## config.mk

```make
export PLATFORM = ihp-sg13g2
export DESIGN_NAME = breadboard_sweeper
export DESIGN_NICKNAME = d
export VERILOG_FILES = /design/src/rtl/breadboard_sweeper.sv
export SDC_FILE = /design/constraint.sdc
export NUM_CORES = 1
export LEC_CHECK = 0
export BUFFER_PORTS_ARGS = -buffer_cell sg13g2_buf_4
export CAP_MARGIN = 20
export CORE_MARGIN = 22
export CORE_UTILIZATION = 55
export CTS_BUF_LIST = sg13g2_buf_8
export CTS_CLUSTER_SIZE = 4
export DETAILED_ROUTE_END_ITERATION = 10
export GPL_ROUTABILITY_DRIVEN = 0
export PLACE_DENSITY = 0.91
export SLEW_MARGIN = 20
export SYNTH_ARGS = -nofsm -noshare
export SYNTH_HDL_FRONTEND = slang
export SYNTH_SLANG_ARGS = --single-unit
```

## constraint.sdc

```tcl
create_clock -name clk -period 1.1 [get_ports clk]
set_input_delay 0.11 -clock clk [delete_from_list [all_inputs] [get_ports clk]]
set_output_delay 0.11 -clock clk [all_outputs]
set_load 0.01 [all_outputs]
```

## src/rtl/breadboard_sweeper.sv

```systemverilog
// Steps a 4-input breadboard through all 16 vectors, captures each
// 10-bit result, hands it downstream and folds it into a signature.
module breadboard_sweeper #(
  parameter int unsigned SETTLE = 4
) (
  input  logic       clk,
  input  logic       rst,
  input  logic       start,
  output logic       busy,
  output logic       done,
  output logic       w,
  output logic       x,
  output logic       y,
  output logic       z,
  input  logic [9:0] r,
  output logic       out_valid,
  input  logic       out_ready,
  output logic [3:0] out_idx,
  output logic [9:0] out_data,
  output logic [9:0] sig
);

  typedef enum logic [1:0] {
    S_IDLE,
    S_SETTLE,
    S_PRESENT,
    S_DONE
  } state_t;

  localparam logic [7:0] LOAD = 8'(SETTLE - 1);

  state_t     state;
  state_t     state_d;
  logic [3:0] idx;
  logic [7:0] cnt;
  logic       clr;
  logic       dec;
  logic       cap;
  logic       xfer;
  logic       adv;

  assign w = idx[3];
  assign x = idx[2];
  assign y = idx[1];
  assign z = idx[0];

  assign busy      = (state != S_IDLE);
  assign done      = (state == S_DONE);
  assign out_valid = (state == S_PRESENT);

  always_ff @(posedge clk or posedge rst) begin
    if (rst) begin
      state <= S_IDLE;
    end else begin
      state <= state_d;
    end
  end

  always_comb begin
    state_d = state;
    clr     = 1'b0;
    dec     = 1'b0;
    cap     = 1'b0;
    xfer    = 1'b0;
    adv     = 1'b0;
    unique case (state)
      S_IDLE: begin
        if (start) begin
          clr     = 1'b1;
          state_d = S_SETTLE;
        end
      end
      S_SETTLE: begin
        if (cnt != 8'd0) begin
          dec = 1'b1;
        end else begin
          cap     = 1'b1;
          state_d = S_PRESENT;
        end
      end
      S_PRESENT: begin
        if (out_ready) begin
          xfer = 1'b1;
          // last vector ends the sweep instead of wrapping idx
          if (idx == 4'hF) begin
            state_d = S_DONE;
          end else begin
            adv     = 1'b1;
            state_d = S_SETTLE;
          end
        end
      end
      S_DONE: begin
        state_d = S_IDLE;
      end
      default: begin
        state_d = S_IDLE;
      end
    endcase
  end

  always_ff @(posedge clk or posedge rst) begin
    if (rst) begin
      idx      <= 4'd0;
      cnt      <= 8'd0;
      out_idx  <= 4'd0;
      out_data <= 10'd0;
      sig      <= 10'd0;
    end else begin
      if (clr) begin
        idx <= 4'd0;
        sig <= 10'd0;
        cnt <= LOAD;
      end
      if (dec) begin
        cnt <= cnt - 8'd1;
      end
      if (cap) begin
        out_data <= r;
        out_idx  <= idx;
      end
      if (xfer) begin
        sig <= {sig[8:0], sig[9]} ^ out_data;
      end
      if (adv) begin
        idx <= idx + 4'd1;
        cnt <= LOAD;
      end
    end
  end

endmodule
```

* Word-level counts from Yosys, hierarchy flattened
Index checks and enable logic that the tools add are counted.
Cells by class: add/sub/neg operators 2, eq/ne operators 7, multiplexer cells 23, bitwise operators 1, reduce and logical (&&, ||, !) cells 7
Operators with widths (count):
- $mux 8 | 3
- $mux 10 | 2
- $mux 1 | 11
- $xor 10x10->10 | 1
- $mux 2 | 4
- $mux 4 | 2
- $pmux 2 s4 | 1
- $reduce_bool 8->1 | 1
- $sub 8x1->8 const B | 1
- $reduce_bool 2->1 | 3
- $add 4x1->4 const B | 1
- $eq 2x2->1 const B | 2
- $eq 4x4->1 const B | 1
- $ne 2x2->1 const B | 2
- $reduce_and 3->1 | 1
- $reduce_bool 3->1 | 1
- $eq 2x1->1 const B | 1
- $logic_not 2->1 | 1
- $ne 2x1->1 const B | 1
Word-level totals: flip-flop bits (word level) 38, input port bits 14, output and inout bits 31, word-level logic and storage cells 46

* Depth between registers and ports, before layout
Gate-level depths: netlist (run 1).
depth after elaboration 5, gate-level depth with buffers 5, depth with buffers taken out 4

* Least setup slack after synthesis (run 1)
OpenSTA, ideal clock, no wires.
path type reg-to-reg, from reg cnt[0], to reg out_data[0], setup time 0.118 ns, arrival time 0.903 ns, required time 0.982 ns, slack 0.079 ns, cell stages (with the launch flop) 6, path buffers 2, clock period less this slack 1.021 ns, cells stage by stage dfrbpq_1 > or4_1 > or3_1 > buf_8 > buf_16 > mux2_1
Between the ends: longest elaborated chain between the ends 3
Ends and longest elaborated chain:
- start, declared | line 35 | logic [7:0] cnt;
- start signal, assigned | line 116 | cnt <= cnt - 8'd1;
- $reduce_bool 8->1 | line 74 | if (cnt != 8'd0) begin
- $mux 1 | line 74
- $mux 1 | line 66 | unique case (state)
- end signal, assigned | line 119 | out_data <= r;
- end, declared | line 19 | output logic [9:0] out_data,
No other way between the ends. A chain may end at the register's enable or synchronous reset.

* Worst setup path in the final report (run 1)
from reg cnt[1], to reg cnt[0]
Between the ends: longest elaborated chain between the ends 5, elaborated cells on any way between the ends 6, classes of those cells mux: 4; reduce/logical: 2
Ends and longest elaborated chain:
- $reduce_bool 8->1 (*) | line 74
- $mux 1 (*) | line 74
- $mux 1 (*) | line 66
- $mux 8 | line 115 | if (dec) begin
- $mux 8 | line 125 | if (adv) begin
Every way passes the cells marked *; elsewhere a longest branch is shown, timed or not.

==> results of run 1 <==
## final cells by class
| class | instances | share of cell area, % |
|---|---|---|
| flip-flops and latches | 38 | 44.9 |
| multi-input cells | 107 | 28.5 |
| repair buffers | 71 | 20.7 |
| clock buffers | 9 | 5.11 |
| inverters | 4 | 0.524 |
| clock inverters | 2 | 0.262 |
## flip-flops by register name (all words and copies together) (netlist names)
name and cells:
out_data 10, sig 10, cnt 8, idx 4, out_idx 4, state 2
## placed cells by master (no fill, tap or decap), drive strengths merged
cell,count
inv,6
buf,80
or4,3
nand2b,9
mux2,15
a22oi,1
o21ai,18
nor3,1
or3,2
a21oi,2
nand3,5
and2,3
nand3b,2
dfrbpq,38
nand4,6
nand2,19
xnor2,11
nor4,1
nor2,6
nor2b,3
## final timing paths
kind                            slack [ns]          end
worst min register to register        0.31       cnt[7]
max in group asynchronous             0.50       cnt[3]
worst max register to register        0.02       cnt[0]
worst min-delay path                  0.13  out_data[5]
min in group asynchronous             0.35       sig[0]
worst max-delay path                  0.02       cnt[0]
## cells by family after synthesis
kind of cell | after synthesis
and+or+nand+nor | 60
DFF | 38
xor gates and xnor gates | 11
AOI/OAI and AO/OA | 21
muxes | 15
buffers and inverters | 9
## timing repair
item                       CTS  global route
setup buffers                0             4
setup endpoints to repair    3            18
resized for setup            0             6
pin swaps                    1             4
## cell usage after synthesis (3+ instances only)
cell type | instances | area share [%]
and2_1 | 3 | 0.86
buf_1 | 3 | 0.69
dfrbpq_1 | 38 | 59
inv_1 | 4 | 0.69
mux2_1 | 15 | 8.6
nand2_1 | 19 | 4.4
nand2b_1 | 8 | 2.3
nand3_1 | 5 | 1.4
nand4_1 | 6 | 2.1
nor2_1 | 6 | 1.4
nor2b_1 | 3 | 0.86
o21ai_1 | 18 | 5.2
xnor2_1 | 11 | 5.1
## power by group
group / switching, mW / internal, mW
logic: 0.775 / 0.980
clock network: 0.356 / 0.605
registers: 0.294 / 2.57
total: 1.43 / 4.16
## per-stage QoR
stage	instances	power, mW	worst slack (ns)
floorplan	154	3.80	0.0790
global placement	216	4.46	0.0598
global route	231	5.84	-0.0510
finish	231	5.58	0.0176
CTS	227	5.55	-0.00147
detailed placement	216	4.57	-0.00212
## per-layer routing
metal	global-route usage, %	wire length, µm
Metal3	9.58	2560
Metal5	0	0
Metal4	0.336	381
Metal2	18.4	3740
## worst max-delay path: cells and delay by family (launching register included)
| kind | cells | cell delay [ns] |
|---|---|---|
| simple gates | 2 | 0.40 |
| compound gates | 1 | 0.23 |
| flops | 1 | 0.20 |
| mux | 1 | 0.15 |
==> impl_results.md, run 1 <==
* Initial Utilization at 58.2%
* GR Overflow Total at 0
* Layout filler cell count at 207
* Initial DRC Count at 146
* Fin crit share at 98.4%
* Simple-gate portion of the synthesized area at 17.6%
* Initial antenna violation count at 0
* Hold Path Class: primary input to register
* Area of the multi-input gates at 1180 µm²
* Worst EP arrival at 1.13 ns
* Die H at 120 µm
* Commonest register cell after synthesis: dfrbpq_1
* Vias in the first global route at 1,487
* Sink Count at 38
* First-pass GRT wire length at 10,400 µm
* Synth-to-Final Area Change at 31.7%
* Max-fanout violation count at 0
* Critical path launch point type: register
* Cell chain of the critical path: or4_1, o21ai_1, nand3_1, mux2_1
* Vias post-DR at 1,443
* Setup CP Type: register to register
* Core area at 5410 µm²
* Synth cell types at 25
* XOR/XNOR share of the synthesized area at 5.07%
* Placed Area at 3880 µm²
* Clock transition at path regs at 0.03 ns
* Syn_area_per_cell at 20.5 µm²
* Fin. max-slew vios at 0
* Die ar. at 14,300 µm²
* Reported max-cap violation count at 0
* Status: complete, no violations
* Worst Tran Pin Value at 0.250 ns
* Post-route cell area at 4150 µm²
* Compound-Gate Fraction of Synth Area at 6.10%
* # rows at 19
* Main combinational cell family by area after synthesis: simple AND/OR/NAND/NOR gates
* TAP cells at 0
* Cts hold-fix bufs at 0
* Clock Tree Root: buf_8
* N_diodes at 0
* Die width at 120 µm
* Slowest stage delay, CP at 0.27 ns
* Drt wl/cell at 28.9 µm
* Hold Path Cell Cnt at 2
* Final hold vios at 0
* Fmax at 0.924 GHz
* Worst vdd ir at 9590 µV
* Slowest CP cell: or4_1
* Min Tclk post-route at 1.08 ns
* Register area at 1870 µm²
* PD cells at 1340 nW/µm²
* Mux cell area share after synthesis at 8.64%
* Largest net degree at the start of global routing at 9
* Vias per cell at 6.25
* DRT Pass-1 Iters at 4
* Mapped Nets at 168
* Fin util at 76.7%
* Crit path capture type: register
* Final Skew at 0.00142 ns
* Rel. slew slack at 90.0%
* Final setup viols at 0
* Drt drc at 0
* Num CTS Buffers at 9
* Worst hold margin at 0.131 ns
* Worst-skew pair later-pin latency at 0.17 ns
* Worst-path fanout max at 5
* Setup TNS Final at 0 ns
* Drt total wl at 6680 µm
* # nets final at 245
* Estimated wirelength of the detail-placed design at 5350 µm
* Layout cell share with drive strength beyond 1 at 27.7%
* Yosys warns at 1
* Seq/Total Area, Yosys at 59.1%
* Depth of the worst register-to-register path at 4
* Min-delay src: r[5]
* CTS tree: done
* Antenna viol nets, final at 0
* H-Tree Depth at 3
* IO Count at 45
* PortBufs at 44
* Source of the critical timing path: cnt[1]
* LEAKAGE at 118 nW
* CTS max path bufs at 2
* Flops & latches, synth at 38
* CP Data Required Time at 1.15 ns
* Worst r2r src: cnt[1]
* GRT Total Usage at 6.79%
* Netlist Area Pre-Place at 3150 µm²
* Post-Syn Instances at 154
No activity file was read; power rests on OpenSTA's default activity.
==> run 2: changes to the inputs <==
Settings changed: RECOVER_POWER set to 25.
==> run 2 against run 1 <==
Worst setup slack about the same. Worst hold slack about the same. Clock power about the same. Sequential share of layout area about the same. Non-clock buffer count unchanged. Sequential power about the same. Power about the same. Register-to-register slack about the same. Final cell count unchanged. Final area about the same. Critical endpoint unchanged. Highest routed layer unchanged.
==> impl_results.md, run 2 (synthesized netlist as in run 1, its figures left out) <==
* Largest net degree at the start of global routing at 9 (unchanged)
* Die width at 120 µm (unchanged)
* Max-fanout violation count at 0 (unchanged)
* PD cells at 1350 nW/µm² (was 1340 nW/µm²)
* CTS max path bufs at 2 (unchanged)
* Drt total wl at 6670 µm (was 6680 µm)
* Synth-to-Final Area Change at 31.7% (about the same)
* Worst-skew pair later-pin latency at 0.17 ns (about the same)
* Placed Instances at 216 (unchanged)
* Final setup viols at 0 (unchanged)
* CP Data Required Time at 1.15 ns (about the same)
* Setup TNS Final at 0 ns (unchanged)
* Worst hold margin at 0.132 ns (was 0.131 ns)
* # nets final at 245 (unchanged)
* Layout cell share with drive strength beyond 1 at 26.8% (was 27.7%)
* DRT Pass-1 Iters at 4 (unchanged)
* Initial Utilization at 58.2% (unchanged)
* Critical path launch point type: register (unchanged)
* Biggest regs: out_data x10, sig x10, cnt x8 (unchanged)
* Drt drc at 0 (unchanged)
* Die H at 120 µm (unchanged)
* GR Overflow Total at 0 (unchanged)
* Clock transition at path regs at 0.03 ns (about the same)
* Worst Tran Pin Value at 0.250 ns (about the same)
* Reported max-cap violation count at 0 (unchanged)
* Status: complete, no violations (unchanged)
* Vias post-DR at 1,447 (was 1,443)
* Vias in the first global route at 1,487 (unchanged)
* Setup CP Type: register to register (unchanged)
* Fin util at 76.7% (about the same)
* GRT Total Usage at 6.79% (unchanged)
* Sink Count at 38 (unchanged)
* Combinational share of power at 31.4% (about the same)
* First-pass GRT wire length at 10,400 µm (unchanged)
* Fmax at 0.924 GHz (about the same)
* # rows at 19 (unchanged)
* Antenna viol nets, final at 0 (unchanged)
* Post-Layout Cell Count at 231 (unchanged)
* CTS tree: done (unchanged)
* Layout filler cell count at 208 (was 207)
* Num CTS Buffers at 9 (unchanged)
* Flop pwr share at 51.4% (about the same)
* P_sw at 1.43 mW (about the same)
* Initial DRC Count at 146 (unchanged)
* Initial antenna violation count at 0 (unchanged)
* Rel. slew slack at 90.0% (about the same)
* Most common cell after layout, fill and taps aside: buf_4 (unchanged)
* Worst EP arrival at 1.13 ns (about the same)
* Internal Power at 4.16 mW (about the same)
* Final Skew at 0.00142 ns (about the same)
* Core area at 5410 µm² (unchanged)
* Vias per cell at 6.26 (was 6.25)
* Estimated wirelength of the detail-placed design at 5350 µm (unchanged)
* Min Tclk post-route at 1.08 ns (about the same)
* N_diodes at 0 (unchanged)
* Sw Ratio at 25.5% (about the same)
* LEAKAGE at 118 nW (about the same)
* Crit path capture type: register (unchanged)
* Worst-path fanout max at 5 (unchanged)
* H-Tree Depth at 3 (unchanged)
* Cts hold-fix bufs at 0 (unchanged)
* Drt wl/cell at 28.9 µm (about the same)
* Final hold vios at 0 (unchanged)
* Die ar. at 14,300 µm² (unchanged)
* TAP cells at 0 (unchanged)
* Worst vdd ir at 9580 µV (was 9590 µV)
* Fin crit share at 98.4% (about the same)
* Clock network power share at 17.2% (about the same)
* Fin. max-slew vios at 0 (unchanged)
* Clock Tree Root: buf_8 (unchanged)
* Most frequent cells in the layout: buf_4, dfrbpq_1, buf_1 (unchanged)
* Hold Path Class: primary input to register (unchanged)
* IO Count at 45 (unchanged)
* PortBufs at 44 (unchanged)
-- run 2: cell types whose count changed in the layout (fill, tap and decap cells not counted) --
cell / before / now
buf_2: 1 / 0
dlygate4sd2_1: 0 / 1
buf_1: 23 / 24
buf_4: 47 / 46
-- run 2: cell type report --
type	count	area (µm²)	area share [%]
flip-flops and latches	38	1870	44.9
multi-input cells	107	1180	28.5
repair buffers	71	856	20.6
clock buffers	9	212	5.12
inverters	4	21.8	0.525
clock inverters	2	10.9	0.262
-- run 2: critical path: stages, from the launching register on --
cell and delay, ns:
dfrbpq_2 0.20, or4_1 0.27, o21ai_1 0.23, nand3_1 0.13
mux2_1 0.15
-- run 2: path summary, 6_finish.rpt --
kind | from | depth (start not counted) | slack (ns) | end
max | cnt[1] | 4 | 0.02 | cnt[0]
min | r[5] | 2 | 0.13 | out_data[5]
max reg2reg | cnt[1] | 4 | 0.02 | cnt[0]
min reg2reg | cnt[7] | 2 | 0.31 | cnt[7]
max in group asynchronous | rst | 4 | 0.28 | cnt[3]
min in group asynchronous | rst | 3 | 0.48 | sig[0]
-- run 2: power groups by stage --
stage	registers [mW]	logic [mW]	clock network (mW)
floorplan	2.89	0.912	0
global placement	2.85	1.61	0
detailed placement	2.88	1.69	0
CTS	2.86	1.71	0.974
global route	2.91	1.90	1.03
finish	2.87	1.75	0.961
-- run 2: routing by layer --
| layer | track usage, % | routed length, µm |
|---|---|---|
| Metal5 | 0 | 0 |
| Metal4 | 0.336 | 363 |
| Metal3 | 9.58 | 2580 |
| Metal2 | 18.4 | 3720 |
-- run 2: what timing repair did --
| item | in CTS | in global routing |
|---|---|---|
| pin swaps | 1 | 4 |
| gates resized for setup | 0 | 6 |
| setup endpoints to repair | 3 | 18 |
| setup buffers | 0 | 4 |
-- run 2: metrics by stage --
stage	total power [mW]	worst slack [ns]	instance area, µm²
floorplan	3.80	0.0790	3150
finish	5.58	0.0177	4150
global placement	4.46	0.0598	3880
CTS	5.55	-0.00147	4100
global route	5.84	-0.0510	4150
detailed placement	4.57	-0.00212	3880
==> run 3: changes to the inputs <==
Settings changed: CORE_MARGIN 22 to 20, MAX_ROUTING_LAYER set to Metal4.
==> run 3 against run 2 <==
Non-clock buffer count grew 3. Final cell count grew 1.3%. Clock power grew 0.4%. Via count shrank 3.5%. Largest power group unchanged.
==> impl_results.md, run 3 (synthesized netlist as in run 1, its figures left out) <==
* Layout cell share with drive strength beyond 1 at 27.4% (was 26.8%)
* LEAKAGE at 115 nW (was 118 nW)
* Die H at 116 µm (was 120 µm)
* Post-Layout Cell Count at 234 (was 231)
* Synth-to-Final Area Change at 32.3% (was 31.7%)
* Metal3 WL at 2430 µm (was 2580 µm)
* First-pass GRT wire length at 10,000 µm (was 10,400 µm)
* Antenna viol nets, final at 0 (unchanged)
* TAP cells at 0 (unchanged)
* Worst vdd ir at 12,300 µV (was 9580 µV)
* Most common cell after layout, fill and taps aside: buf_4 (unchanged)
* Worst hold margin at 0.134 ns (was 0.132 ns)
* CP Data Required Time at 1.15 ns (about the same)
* Die width at 116 µm (was 120 µm)
* Post-route setup slack at 0.0321 ns (was 0.0177 ns)
* Layout filler cell count at 212 (was 208)
* Worst path bufs/invs at 0 (unchanged)
* Sink Count at 38 (unchanged)
* Fmax at 0.936 GHz (was 0.924 GHz)
* Clock transition at path regs at 0.03 ns (about the same)
* Biggest regs: out_data x10, sig x10, cnt x8 (unchanged)
* Crit path capture type: register (unchanged)
* Sw Ratio at 25.6% (was 25.5%)
* Flop pwr share at 51.1% (was 51.4%)
* Final setup viols at 0 (unchanged)
* Die ar. at 13,400 µm² (was 14,300 µm²)
* PortBufs at 44 (unchanged)
* PD cells at 1350 nW/µm² (about the same)
* P_sw at 1.44 mW (was 1.43 mW)
* Fin crit share at 97.1% (was 98.4%)
* Clock network power share at 17.2% (about the same)
* Drt wl/cell at 28.1 µm (was 28.9 µm)
* Reported max-cap violation count at 0 (unchanged)
* Post-route cell area at 4170 µm² (was 4150 µm²)
* Worst-path fanout max at 5 (unchanged)
* GRT Total Usage at 9.63% (was 6.79%)
* Placed Area at 3900 µm² (was 3880 µm²)
* Clock Tree Root: buf_8 (unchanged)
* Initial DRC Count at 94 (was 146)
* Internal Power at 4.18 mW (was 4.16 mW)
* Vias post-DR at 1,397 (was 1,447)
* Slowest CP cell: or4_1 (unchanged)
* DP Worst Slack at -0.0216 ns (was -0.00212 ns)
* Vias in the first global route at 1,364 (was 1,487)
* H-Tree Depth at 3 (unchanged)
* Rel. slew slack at 91.5% (was 90.0%)
* Max-fanout violation count at 0 (unchanged)
* Initial Utilization at 58.2% (unchanged)
* Largest net degree at the start of global routing at 9 (unchanged)
* Worst EP arrival at 1.12 ns (was 1.13 ns)
* DRT Metal2 WL at 4030 µm (was 3720 µm)
* IO Count at 45 (unchanged)
* Critical path launch point type: register (unchanged)
* Drt drc at 0 (unchanged)
* Cell chain of the critical path: or4_1, o21ai_1, nand3_1, mux2_1 (unchanged)
* Cell family with most CP delay: simple AND/OR/NAND/NOR gates (unchanged)
* Estimated wirelength of the detail-placed design at 5100 µm (was 5350 µm)
* Num CTS Buffers at 9 (unchanged)
* Placed Instances at 215 (was 216)
* Core area at 5410 µm² (unchanged)
* N_diodes at 0 (unchanged)
* Fin util at 77.0% (was 76.7%)
* Metal4 routed WL at 121 µm (was 363 µm)
* Drt total wl at 6590 µm (was 6670 µm)
* Most frequent cells in the layout: buf_4, dfrbpq_1, buf_1 (unchanged)
* Final Skew at 0.00253 ns (was 0.00142 ns)
* CTS tree: done (unchanged)
* Slowest stage delay, CP at 0.26 ns (was 0.27 ns)
* Status: complete, no violations (unchanged)
* Setup CP Type: register to register (unchanged)
* Combinational share of power at 31.7% (was 31.4%)
* DRT Pass-1 Iters at 4 (unchanged)
* Min Tclk post-route at 1.07 ns (was 1.08 ns)
* Vias per cell at 5.97 (was 6.26)
* Worst-skew pair later-pin latency at 0.17 ns (about the same)
* CTS max path bufs at 2 (unchanged)
* GR Overflow Total at 0 (unchanged)
* Initial antenna violation count at 0 (unchanged)
* Worst Tran Pin Value at 0.214 ns (was 0.250 ns)
* Fin. max-slew vios at 0 (unchanged)
* # nets final at 248 (was 245)
* Hold Path Class: primary input to register (unchanged)
* Final hold vios at 0 (unchanged)
* # rows at 19 (unchanged)
[run 3: stage by stage]
stage               power (mW)  setup TNS, ns
finish                    5.62              0
CTS                       5.60              0
floorplan                 3.80              0
global placement          4.48              0
detailed placement        4.59        -0.0216
global route              5.87       -0.00505
[run 3: final timing paths]
kind | from | end | slack (ns) | cells past startpoint
max | cnt[1] | cnt[0] | 0.03 | 4
min reg2reg | cnt[7] | cnt[7] | 0.30 | 2
min | r[5] | out_data[5] | 0.13 | 2
min in group asynchronous | rst | sig[4] | 0.40 | 2
max in group asynchronous | rst | sig[9] | 0.16 | 4
max reg2reg | cnt[1] | cnt[0] | 0.03 | 4
[run 3: repair_timing]
item	4_1_cts	5_1_grt
hold buffers	0	0
gates resized for setup	0	5
pin swaps	1	5
setup buffers	2	6
setup endpoints to repair	2	10
[run 3: metal layers]
layer   track usage, %  up-vias  part of all wire, %
Metal5               -        -                    0
Metal4               0        0                  1.8
Metal3            9.28       35                   37
Metal2            19.7      636                   61
Metal1               -      726                    -
[run 3: layout make-up]
class                           instances  area [µm²]  share of cell area (%)
Multi-Input combinational cell        107        1180                    28.4
Clock inverter                          2        10.9                   0.261
Clock buffer                            9         212                    5.09
Timing Repair Buffer                   74         873                    20.9
Inverter                                4        21.8                   0.522
Sequential cell                        38        1870                    44.8
[run 3: worst register-to-register path, stage delays in order (launching register included)]
cell	delay (ns)
dfrbpq_2	0.19
or4_1	0.26
o21ai_1	0.21
nand3_1	0.13
mux2_1	0.15
[run 3: power groups by stage]
stage | registers [mW] | clock network (mW) | logic, mW
detailed placement | 2.88 | 0 | 1.71
global placement | 2.85 | 0 | 1.63
CTS | 2.87 | 0.977 | 1.75
global route | 2.92 | 1.02 | 1.93
finish | 2.87 | 0.965 | 1.78
floorplan | 2.89 | 0 | 0.912
